<file path="config.mk">
export PLATFORM = asap7
export DESIGN_NAME = rgb_to_ycbcr
export DESIGN_NICKNAME = d
export VERILOG_FILES = /design/src/rtl/rgb_to_ycbcr_pkg.sv /design/src/rtl/ycc_channel.sv /design/src/rtl/rgb_to_ycbcr.sv
export SDC_FILE = /design/constraint.sdc
export NUM_CORES = 1
export LEC_CHECK = 0
export CAP_MARGIN = 25
export CORE_MARGIN = 1
export CORE_UTILIZATION = 66
export CORNER = BC
export CTS_CLUSTER_DIAMETER = 8
export DETAILED_ROUTE_END_ITERATION = 16
export DONT_BUFFER_PORTS = 1
export PLACE_DENSITY = 0.85
export SYNTH_ARGS = -nofsm -noshare
export SYNTH_HDL_FRONTEND = slang
export SYNTH_SLANG_ARGS = --single-unit
</file>
<file path="constraint.sdc">
# times in ps, capacitances in fF
create_clock -name clk -period 1190 [get_ports clk]
set_input_delay 119 -clock clk [delete_from_list [all_inputs] [get_ports clk]]
set_output_delay 119 -clock clk [all_outputs]
set_load 0.5 [all_outputs]
</file>
<file path="src/rtl/rgb_to_ycbcr_pkg.sv">
// Shared constants and types for the RGB -> level-shifted YCbCr converter.
// Coefficients are 8-bit-fraction fixed point (scale 256).
package rgb_to_ycbcr_pkg;

  localparam int DATA_W  = 8;
  localparam int COEF_W  = 9;
  localparam int STAGES  = 2;
  localparam int ACC_W   = 19;
  localparam int FIELD_W = 10;

  localparam int signed Y_R  = 77;
  localparam int signed Y_G  = 150;
  localparam int signed Y_B  = 29;
  localparam int signed CB_R = -43;
  localparam int signed CB_G = -85;
  localparam int signed CB_B = 128;
  localparam int signed CR_R = 128;
  localparam int signed CR_G = -107;
  localparam int signed CR_B = -21;

  localparam int signed ROUND_C   = 128;
  localparam int        SHIFT     = 8;
  localparam int signed LVL_OFS   = 128;
  localparam int signed CLAMP_MIN = -128;
  localparam int signed CLAMP_MAX = 127;

  typedef struct packed {
    logic [FIELD_W-1:0] y;
    logic [FIELD_W-1:0] cb;
    logic [FIELD_W-1:0] cr;
  } ycc_t;

endpackage

</file>
<file path="src/rtl/ycc_channel.sv">
// One output channel: three weighted pixel products, then sum, round,
// floor-shift, optional -128 level shift and clamp to a signed 8-bit range.
module ycc_channel
  import rgb_to_ycbcr_pkg::*;
#(
  parameter int C_R       = 0,
  parameter int C_G       = 0,
  parameter int C_B       = 0,
  parameter bit LVL_SHIFT = 1'b0
) (
  input  logic                      clk_i,
  input  logic                      rst_i,
  input  logic                      vld_p0_i,
  input  logic                      vld_p1_i,
  input  logic [DATA_W-1:0]         r_i,
  input  logic [DATA_W-1:0]         g_i,
  input  logic [DATA_W-1:0]         b_i,
  output logic signed [FIELD_W-1:0] ch_o
);

  function automatic logic signed [ACC_W-1:0] mul(input int coef, input logic [DATA_W-1:0] px);
    logic signed [COEF_W-1:0] c;
    logic signed [ACC_W-1:0]  c_x;
    logic signed [ACC_W-1:0]  p_x;
    c   = COEF_W'(coef);
    c_x = ACC_W'(c);
    p_x = ACC_W'({1'b0, px});
    return c_x * p_x;
  endfunction

  // Arithmetic shift gives floor division, so negative sums round toward -inf.
  function automatic logic signed [ACC_W-1:0] rnd_shift(input logic signed [ACC_W-1:0] v);
    logic signed [ACC_W-1:0] t;
    t = v + ACC_W'(ROUND_C);
    return t >>> SHIFT;
  endfunction

  function automatic logic signed [FIELD_W-1:0] sat(input logic signed [ACC_W-1:0] v);
    logic signed [ACC_W-1:0] hi;
    logic signed [ACC_W-1:0] lo;
    hi = ACC_W'(CLAMP_MAX);
    lo = ACC_W'(CLAMP_MIN);
    if (v > hi) return FIELD_W'(hi);
    if (v < lo) return FIELD_W'(lo);
    return FIELD_W'(v);
  endfunction

  logic signed [ACC_W-1:0]   pr_p1_d, pg_p1_d, pb_p1_d;
  logic signed [ACC_W-1:0]   pr_p1_q, pg_p1_q, pb_p1_q;
  logic signed [ACC_W-1:0]   acc_p1;
  logic signed [FIELD_W-1:0] ch_p2_d;
  logic signed [FIELD_W-1:0] ch_p2_q;

  // Stage 1: nine products across the three channels, three per channel.
  always_comb begin
    pr_p1_d = mul(C_R, r_i);
    pg_p1_d = mul(C_G, g_i);
    pb_p1_d = mul(C_B, b_i);
  end

  always_ff @(posedge clk_i) begin
    if (rst_i) begin
      pr_p1_q <= '0;
      pg_p1_q <= '0;
      pb_p1_q <= '0;
    end else if (vld_p0_i) begin
      pr_p1_q <= pr_p1_d;
      pg_p1_q <= pg_p1_d;
      pb_p1_q <= pb_p1_d;
    end
  end

  // Stage 2: sum, round, shift, level shift and clamp.
  always_comb begin
    acc_p1 = rnd_shift(pr_p1_q + pg_p1_q + pb_p1_q);
    if (LVL_SHIFT) acc_p1 = acc_p1 - ACC_W'(LVL_OFS);
    ch_p2_d = sat(acc_p1);
  end

  always_ff @(posedge clk_i) begin
    if (rst_i)         ch_p2_q <= '0;
    else if (vld_p1_i) ch_p2_q <= ch_p2_d;
  end

  assign ch_o = ch_p2_q;

endmodule

</file>
<file path="src/rtl/rgb_to_ycbcr.sv">
// RGB to level-shifted YCbCr (JPEG DCT input), two-cycle fixed latency.
// Three channel slices share one valid pipeline owned here.
module rgb_to_ycbcr
  import rgb_to_ycbcr_pkg::*;
(
  input  logic                   clk,
  input  logic                   reset,
  input  logic                   in_valid,
  input  logic [DATA_W-1:0]      r,
  input  logic [DATA_W-1:0]      g,
  input  logic [DATA_W-1:0]      b,
  output logic [3*FIELD_W-1:0]   out,
  output logic                   out_valid
);

  logic vld_p1_q, vld_p2_q;
  logic signed [FIELD_W-1:0] y_p2, cb_p2, cr_p2;
  ycc_t res_p2;

  always_ff @(posedge clk) begin
    if (reset) begin
      vld_p1_q <= 1'b0;
      vld_p2_q <= 1'b0;
    end else begin
      vld_p1_q <= in_valid;
      vld_p2_q <= vld_p1_q;
    end
  end

  ycc_channel #(.C_R(Y_R), .C_G(Y_G), .C_B(Y_B), .LVL_SHIFT(1'b1)) u_y (
    .clk_i(clk), .rst_i(reset), .vld_p0_i(in_valid), .vld_p1_i(vld_p1_q),
    .r_i(r), .g_i(g), .b_i(b), .ch_o(y_p2)
  );

  ycc_channel #(.C_R(CB_R), .C_G(CB_G), .C_B(CB_B), .LVL_SHIFT(1'b0)) u_cb (
    .clk_i(clk), .rst_i(reset), .vld_p0_i(in_valid), .vld_p1_i(vld_p1_q),
    .r_i(r), .g_i(g), .b_i(b), .ch_o(cb_p2)
  );

  ycc_channel #(.C_R(CR_R), .C_G(CR_G), .C_B(CR_B), .LVL_SHIFT(1'b0)) u_cr (
    .clk_i(clk), .rst_i(reset), .vld_p0_i(in_valid), .vld_p1_i(vld_p1_q),
    .r_i(r), .g_i(g), .b_i(b), .ch_o(cr_p2)
  );

  always_comb begin
    res_p2.y  = y_p2;
    res_p2.cb = cb_p2;
    res_p2.cr = cr_p2;
  end

  assign out       = res_p2;
  assign out_valid = vld_p2_q;

endmodule

</file>
==> results of run 1 <==
==> metal layers <==
layer,wire (µm),GRT usage
M7,0,0
M6,0,0
M5,69,0.0207
M4,424,0.0272
M3,2210,0.268
M2,1510,0.285
==> cell usage in the layout (no fill, tap or decap), types with 38 or more instances in the layout <==
cell / count
AND2x2: 112
AND3x1: 63
AO21x1: 77
DFFHQNx1: 131
FAx1: 103
INVx1: 177
MAJx2: 63
NAND2x1: 152
NOR2x1: 43
OA211x2: 101
OA21x2: 76
OR3x1: 38
XNOR2x2: 161
XOR2x2: 98
==> sequential cells by signal, summed over array words and instances, names as in the netlist, 10 cells and up <==
| signal | flops |
|---|---|
| u_y.pr_p1_q | 12 |
| u_y.pb_p1_q | 11 |
| u_cr.pg_p1_q | 15 |
| u_cb.pr_p1_q | 15 |
| u_y.pg_p1_q | 10 |
| u_cb.pg_p1_q | 15 |
| u_cr.pb_p1_q | 14 |
==> worst min-delay path by stage <==
stage,slack [ps],startpoint,depth (start not counted),end
2_1_floorplan,38,u_cr.pg_p1_q[6],1,u_cr.pg_p1_q[6]
3_3_place_gp,39,u_cb.pr_p1_q[8],1,u_cb.pr_p1_q[8]
3_5_place_dp,39,u_cb.pr_p1_q[8],1,u_cb.pr_p1_q[8]
4_1_cts,40,u_cb.pr_p1_q[8],1,u_cb.pr_p1_q[8]
5_1_grt,40,u_cb.pr_p1_q[10],1,u_cb.pr_p1_q[10]
6_report,40,u_cb.pr_p1_q[8],1,u_cb.pr_p1_q[8]
==> worst register-to-register path: stages, from the launching register on <==
cell and delay [ps]:
DFFHQNx1 56, XOR2x2 36, FAx1 75, XNOR2x2 35, AO32x1 25, OR2x2 19
FAx1 15, INVx1 14, AO22x1 21, AO21x1 19, AO32x1 26, AO21x1 29
OA211x2 35, OR5x1 46, AO32x1 28
==> power breakdown <==
| part | switching [µW] | total [µW] | internal [µW] | leakage (µW) |
|---|---|---|---|---|
| clock network | 74.9 | 198 | 123 | 0.00534 |
| logic | 356 | 781 | 425 | 0.133 |
| registers | 37.8 | 252 | 214 | 0.0210 |
| total | 468 | 1230 | 763 | 0.160 |
==> stage by stage <==
stage	total power [µW]	instances	setup WS (ps)	utilization	hold slack [ps]
final	1230	1824	700	0.678	39.9
after global routing	1270	1824	689	0.678	40.5
after CTS	1230	1824	705	0.678	39.6
after detailed placement	1030	1792	648	0.660	39.4
after global placement	1020	1792	659	0.660	39.0
after floorplan	989	1753	617	-	37.7
==> final cells by class <==
class	count	area, µm²	share of cell area
clock inverter	7	0.860	0.00385
inverter	179	7.87	0.0353
multi-input combinational	1346	167	0.749
timing repair buffer	2	0.175	0.000784
sequential	131	38.2	0.171
clock buffer	25	5.09	0.0228
tap	134	3.91	0.0175
==> cells by family (layout without fill, tap and decap cells) <==
kind of cell               Yosys count  count (layout)
and+or+nand+nor                    489             489
buffers and inverters              276             213
adders and majority gates          166             166
xor gates and xnor gates           267             267
DFF                                131             131
AOI/OAI and AO/OA                  424             424
==> reports/qor.yml, run 1 <==
flow_run:
  drv_cap: 0
finish:
  area_delta_synth_final_pct: 1.26
  nets: 1807
  diodes: 0
  layout-drive-gt1-share: 0.416
  final_area_um2: 223
  fillerInstances: 1603
power_and_ir_drop:
  peakVddDrop_mv: 2.06
  leakagePower_uw: 0.160
  power_density_nw_per_um2: 5510
yosys:
  synth_xor_area_frac: 0.195
  synthesis.area_um2: 220
  yosys.area.top_type: "DFFHQNx1"
  postSynthAreaPerCell_um2: 0.126
  syn_nets: 1883
  synth_comb_area_leader: "compound AO/OA/AOI/OAI gates"
  synthTopCellsByCount: "INVx1 (179), XNOR2x2 (161), NAND2x1 (152)"
  synthAdderAreaFrac: 0.133
  ys_async_sr_fraction: 0
  synth.most_common_cell: "INVx1"
  synth_top_cell_area_share: 0.173
  synth_compound_area_frac: 0.228
  synthCells: 1753
  yosysWarnings: 1
  yosys.area_share.simple: 0.202
  synth_area_leaders: "DFFHQNx1 (17%), XNOR2x2 (12%), FAx1 (9.5%)"
  ys_types: 45
  ys_seq_area_frac: 0.173
  ys_ff_latch: 131
  ys.flop_type: "DFFHQNx1"
worst_setup_path:
  critical-path-top-delay-family: "adder cells"
  startpoint: "r[4]"
  worstSetupPathType: "input pin to flip-flop"
  required_ps: 1234
  path_buf_inv: 3
  r2r_start: "u_cr.pb_p1_q[0]"
  r2r_slack_ps: 709
  crit_path_end_kind: "flip-flop"
  crit_path_max_fanout: 22
  cp_common_cell: "INVx1"
  max_stage_delay_ps: 85
  crit_path_end: "u_cb.pr_p1_q[13]"
  rr_worst_depth: 14
  path_depth: 16
  crit_path_top_delay_cell: "FAx1"
  r2r_end: "u_cb.ch_o[1]"
  start_kind: "input pin"
  crit_chain: "INVx1 -> XNOR2x2 -> INVx1 -> FAx1 -> XOR2x2 -> FAx1 -> INVx1 -> OA21x2 -> AO21x1 -> AO32x1 -> MAJx2 -> AOI21x1 -> OR3x1 -> OA21x2 -> XNOR2x2 -> OAI22x1"
  arrival_ps: 535
drt:
  drc: 0
  dr.pass1.iters: 6
  viasPerCell: 8.25
  vias: 15100
  drt_iter0_markers: 390
  ant_nets: 0
  wl_per_cell_um: 2.31
  routed_wl_um: 4220
clock_tree:
  clkSinkCount: 131
  htreeDepth: 4
  tritoncts: "done"
  hold_buffers: 0
  clk_latency_ps: 64
  postCtsSetupRepairBufs: 0
  numCtsBuffers: 17
  cts_buffer_depth: 2
  clockRootBuffer: "BUFx4"
  cts_resized: 0
  clk_pin_slew_ps: 12
die:
  die_area_um2: 411
  core_area_um2: 329
  pin_count: 58
  die_h_um: 20.3
  initial_core_util: 0.670
  num_rows: 67
  die_w_um: 20.3
run_status:
  status: "complete, no violations"
grt:
  grt_use_total: 0.125
  overflow: 0
  grt_pass1_vias: 13700
  grt_max_degree: 69
  grt_pass1_wl_um: 6730
timing:
  hold_viol_final: 0
  relSlewSlack: 0.452
  skew_ps: 3.97
  post-route-min-period_ps: 490
  final_max_slew_viol_count: 0
  rsz0062_at_grt: "false"
  fin_crit_sh: 0.412
  fmax_ghz: 2.04
  worst_pin_slew_ps: 175
  setup_violations: 0
  setup_tns_ps: 0
placement:
  port-buffer-count: 0
  placed_cell_area_um2: 217
  gp_congestion: 0.630
  dpl.hpwl_um: 3380
hold_path:
  hp-class: "flip-flop to flip-flop"
Note: power is estimated with default switching activity, not from simulation.
==> run 2: changes to the inputs <==
CORE_UTILIZATION = 65   (was 66)
PLACE_DENSITY = 0.84   (was 0.85)
clock period = 470 ps   (was 1190 ps; I/O delays follow)
==> run 2 against run 1 <==
Net effect:
- flip-flop and latch count did not move
- total power rose to 2.6 times the previous value
- register-to-register slack got worse by 700 ps
- sequential power rose to 2.5 times the previous value
- combinational power rose to 2.6 times the previous value
- utilization rose by 0.40 points
- wire length rose by 2.2%
- sequential share of layout area fell by 0.25 points
- cell count rose by 2.1%
- critical path depth fell by 2
- largest cell class unchanged
==> reports/qor.yml, run 2 (synthesis results as in run 1) <==
run_status:
  status: "complete, no violations"
drt:
  drc: 0
  dr.pass1.iters: 4
  drt_iter0_markers: 366
  vias: 15200
  ant_nets: 0
  wl_per_cell_um: 2.32
  viasPerCell: 8.17
  routed_wl_um: 4310
die:
  die_h_um: 20.4
  num_rows: 67
  die_area_um2: 417
  initial_core_util: 0.664
  die_w_um: 20.4
  core_area_um2: 332
  pin_count: 58
timing:
  worst_pin_slew_ps: 159
  setup_violations: 0
  fin_ws_ps: 12.5
  relSlewSlack: 0.502
  rsz0062_at_grt: "false"
  timing.hold.ws_ps: 5.02
  hold_viol_final: 0
  fmax_ghz: 2.19
  fin_crit_sh: 0.973
  skew_ps: 4.24
  final_max_slew_viol_count: 0
  post-route-min-period_ps: 457
  setup_tns_ps: 0
placement:
  place_ws_ps: 7.37
  port-buffer-count: 0
  dpl.hpwl_um: 3360
  dp.cells: 1806
  gp_congestion: 0.603
  placed_cell_area_um2: 219
power_and_ir_drop:
  peakVddDrop_mv: 5.02
  leakagePower_uw: 0.162
  power_density_nw_per_um2: 14000
clock_tree:
  htreeDepth: 4
  clk_pin_slew_ps: 13
  clockRootBuffer: "BUFx4"
  clkSinkCount: 131
  cts_resized: 0
  numCtsBuffers: 17
  clk_latency_ps: 63
  tritoncts: "done"
  cts_buffer_depth: 2
worst_setup_path:
  required_ps: 529
  crit_path_end_kind: "flip-flop"
  arrival_ps: 517
  crit_path_max_fanout: 7
  worstSetupPathType: "flip-flop to flip-flop"
  start_kind: "flip-flop"
finish:
  final_area_um2: 227
  nets: 1847
  fin_cells: 1863
  layout-drive-gt1-share: 0.430
  fillerInstances: 1526
  final_common_cell: "INVx1"
  top_regs: "u_cb.pg_p1_q x15, u_cb.pr_p1_q x15, u_cr.pg_p1_q x15"
  area_delta_synth_final_pct: 2.76
  layout_common_cells: "INVx1 (175), XNOR2x2 (161), NAND2x1 (152), DFFHQNx1 (131), AND2x2 (112)"
  diodes: 0
flow_run:
  drv_cap: 0
grt:
  grt_pass1_wl_um: 6760
  grt_max_degree: 66
  grt_pass1_vias: 13500
  grt_use_total: 0.126
  overflow: 0
hold_path:
  hp-class: "input pin to flip-flop"
## run 2: changes by cell type in the layout (fill, tap and decap cells not counted), sizes merged
cell     previous run  this run
CKINVDC             1         0
INV               185       186
BUF                27        66
## run 2: worst max-delay path, cell delays in order (launching register included)
cell and delay (ps):
DFFHQNx1 47, XOR2x2 33, FAx1 68, XNOR2x2 34, AO32x1 25, OR2x2 19
FAx1 15, INVx1 14, AO22x1 21, AO21x1 18, AO32x1 26, AO21x1 29
OA211x2 34, OR5x1 44, AO32x1 26
## run 2: cell type report
cell class                 instances  area, µm²  area share
clock buffer                      24       5.34      0.0236
tap                              134       3.91      0.0172
timing repair buffer              42       3.44      0.0152
clock inverter                     7      0.642     0.00283
sequential                       131       38.2       0.169
multi-input combinational       1346        167       0.738
inverter                         179       7.90      0.0349
## run 2: report_power, final
group          internal [µW]  switching, µW
Sequential               543           90.4
Clock                    332            193
Combinational           1090            919
Total                   1970           1200
## run 2: metal layers
metal / wire (µm) / GRT usage
M6: 0 / 0
M3: 2270 / 0.272
M5: 62 / 0.0180
M7: 0 / 0
M2: 1510 / 0.289
M4: 470 / 0.0255
## run 2: per-stage QoR
step / util / total power (µW)
5_1_grt: 0.682 / 3260
3_5_place_dp: 0.658 / 2630
2_1_floorplan: - / 2500
6_report: 0.682 / 3170
4_1_cts: 0.681 / 3160
3_3_place_gp: 0.658 / 2610
## run 2: worst paths after layout
check	cells after the start	slack, ps	from	endpoint
worst max-delay path	14	13	u_cb.pg_p1_q[7]	u_cb.ch_o[4]
worst min-delay path	2	5	reset	u_y.pg_p1_q[15]
worst max register to register	14	13	u_cb.pg_p1_q[7]	u_cb.ch_o[4]
worst min register to register	1	40	u_cb.pr_p1_q[8]	u_cb.pr_p1_q[8]
## run 2: what timing repair did
action | 4_1_cts | 5_1_grt
setup endpoints to repair | 0 | 13
hold buffers | 23 | 1
setup buffers | 0 | 2
hold endpoints to repair | 38 | 2
==> run 3: changes to the inputs <==
CORE_UTILIZATION = 66   (was 65)
PLACE_DENSITY = 0.85   (was 0.84)
clock period = 570 ps   (was 470 ps; I/O delays follow)
==> run 3 against run 2 <==
Net effect:
- global-route usage increased by 0.053 points
- sequential share of layout area up 0.096 points
- count of clock-buffer cells in the layout fell by 7
- critical path type unchanged
- cell count fell by 1.3%
- via count rose by 0.18%
- register-to-register slack improved by 90 ps
- clock power shrank 26%
- flip-flop and latch count did not move
- sequential power down 17%
==> reports/qor.yml, run 3 (synthesis results as in run 1) <==
run_status:
  status: "complete, no violations"
finish:
  final_common_cell: "INVx1"
  diodes: 0
  final_area_um2: 225
  area_delta_synth_final_pct: 2.18
  layout-drive-gt1-share: 0.421
  top_regs: "u_cb.pg_p1_q x15, u_cb.pr_p1_q x15, u_cr.pg_p1_q x15"
  layout_common_cells: "INVx1 (177), XNOR2x2 (161), NAND2x1 (152), DFFHQNx1 (131), AND2x2 (112)"
  nets: 1821
  postLayoutCoreUtil: 0.684
  fillerInstances: 1550
  seq_area_um2: 38.2
  multi_input_area_um2: 167
drt:
  viasPerCell: 8.29
  m3_length_um: 2250
  wl_per_cell_um: 2.33
  dr_wl_m4_um: 470
  drc: 0
  drt_iter0_markers: 478
  ant_nets: 0
  routed_wl_um: 4290
  dr.pass1.iters: 5
  wl_m2_um: 1510
  vias: 15200
clock_tree:
  tritoncts: "done"
  clkSinkCount: 131
  cts_buffer_depth: 2
  numCtsBuffers: 17
  clk_latency_ps: 65
  cts_resized: 0
  clk_pin_slew_ps: 14
  postCtsSetupRepairBufs: 0
  hold_buffers: 4
  htreeDepth: 4
  clockRootBuffer: "BUFx4"
placement:
  placed_cell_area_um2: 218
  place_ws_ps: 93.4
  port-buffer-count: 0
  gp_congestion: 0.615
  dpl.hpwl_um: 3350
timing:
  hold_viol_final: 0
  skew_ps: 4.62
  setup_violations: 0
  worst_pin_slew_ps: 178
  fin_crit_sh: 0.821
  final_max_slew_viol_count: 0
  rsz0062_at_grt: "false"
  post-route-min-period_ps: 468
  relSlewSlack: 0.445
  fin_ws_ps: 102
  timing.hold.ws_ps: 3.88
  fmax_ghz: 2.14
  setup_tns_ps: 0
worst_setup_path:
  cp_common_cell: "AO32x1"
  arrival_ps: 529
  max_stage_delay_ps: 73
  crit_chain: "XOR2x2 -> FAx1 -> XNOR2x2 -> AO32x1 -> OR2x2 -> FAx1 -> INVx1 -> AO22x1 -> AO21x1 -> AO32x1 -> AO21x1 -> OA211x2 -> OR5x1 -> AO32x1"
  start_kind: "flip-flop"
  path_buf_inv: 1
  critical-path-top-delay-family: "compound AO/OA/AOI/OAI gates"
  r2r_slack_ps: 102
  required_ps: 631
  crit_path_top_delay_cell: "FAx1"
  crit_path_end_kind: "flip-flop"
  crit_path_max_fanout: 7
  worstSetupPathType: "flip-flop to flip-flop"
die:
  die_h_um: 20.3
  core_area_um2: 329
  die_area_um2: 411
  die_w_um: 20.3
  pin_count: 58
  initial_core_util: 0.670
  num_rows: 67
grt:
  grt_pass1_wl_um: 6780
  grt_max_degree: 61
  overflow: 0
  grt_use_total: 0.126
  grt_pass1_vias: 13600
power_and_ir_drop:
  switchingPower_uw: 1020
  intPower_uw: 1530
  leakagePower_uw: 0.160
  peakVddDrop_mv: 4.37
  swShare: 0.400
  pwr-share-comb: 0.642
  power_density_nw_per_um2: 11300
  sequentialPowerShare: 0.206
  p_clk_frac: 0.152
hold_path:
  hp-class: "input pin to flip-flop"
flow_run:
  drv_cap: 0
[run 3: worst reg2reg max path: cells and delay by family (launching register included)]
kind	cells	stage delay, ps
XOR/XNOR	2	69
adder cells (fa/ha/maj)	2	88
AO/OA/AOI/OAI	7	181
AND/OR/NAND/NOR	2	64
flip-flops	1	52
buffers and inverters	1	13
[run 3: worst paths after layout]
| kind | from | end | cells past startpoint |
|---|---|---|---|
| setup / recovery | u_cr.pb_p1_q[0] | u_cb.ch_o[4] | 14 |
| hold / removal | r[2] | u_cr.pr_p1_q[9] | 1 |
| setup reg to reg | u_cr.pb_p1_q[0] | u_cb.ch_o[4] | 14 |
| hold reg to reg | u_cb.pr_p1_q[10] | u_cb.pr_p1_q[10] | 1 |
[run 3: stage by stage]
stage / total power [µW] / std cells
after floorplan: 2060 / 1753
after global placement: 2140 / 1797
after detailed placement: 2160 / 1797
after CTS: 2540 / 1833
after global routing: 2630 / 1838
final: 2550 / 1838
[run 3: final cells by class]
class	count	share of cell area
clock buffers	17	0.0149
clock inverters	15	0.0157
inverters	179	0.0349
multi-input cells	1346	0.742
flip-flops and latches	131	0.170
well taps	134	0.0173
repair buffers	16	0.00563
[run 3: metal layers]
| layer | GRT usage | vias to the layer above |
|---|---|---|
| M7 | 0 | - |
| M6 | 0 | 0 |
| M5 | 0.0196 | 2 |
| M4 | 0.0256 | 63 |
| M3 | 0.271 | 976 |
| M2 | 0.292 | 8573 |
| M1 | - | 5631 |
[run 3: power groups by stage]
| stage | clock network, µW | logic (µW) | registers, µW |
|---|---|---|---|
| after CTS | 388 | 1630 | 525 |
| final | 388 | 1640 | 525 |
| after global placement | 0 | 1610 | 534 |
| after global routing | 399 | 1700 | 529 |
| after detailed placement | 0 | 1630 | 536 |
| after floorplan | 0 | 1550 | 517 |
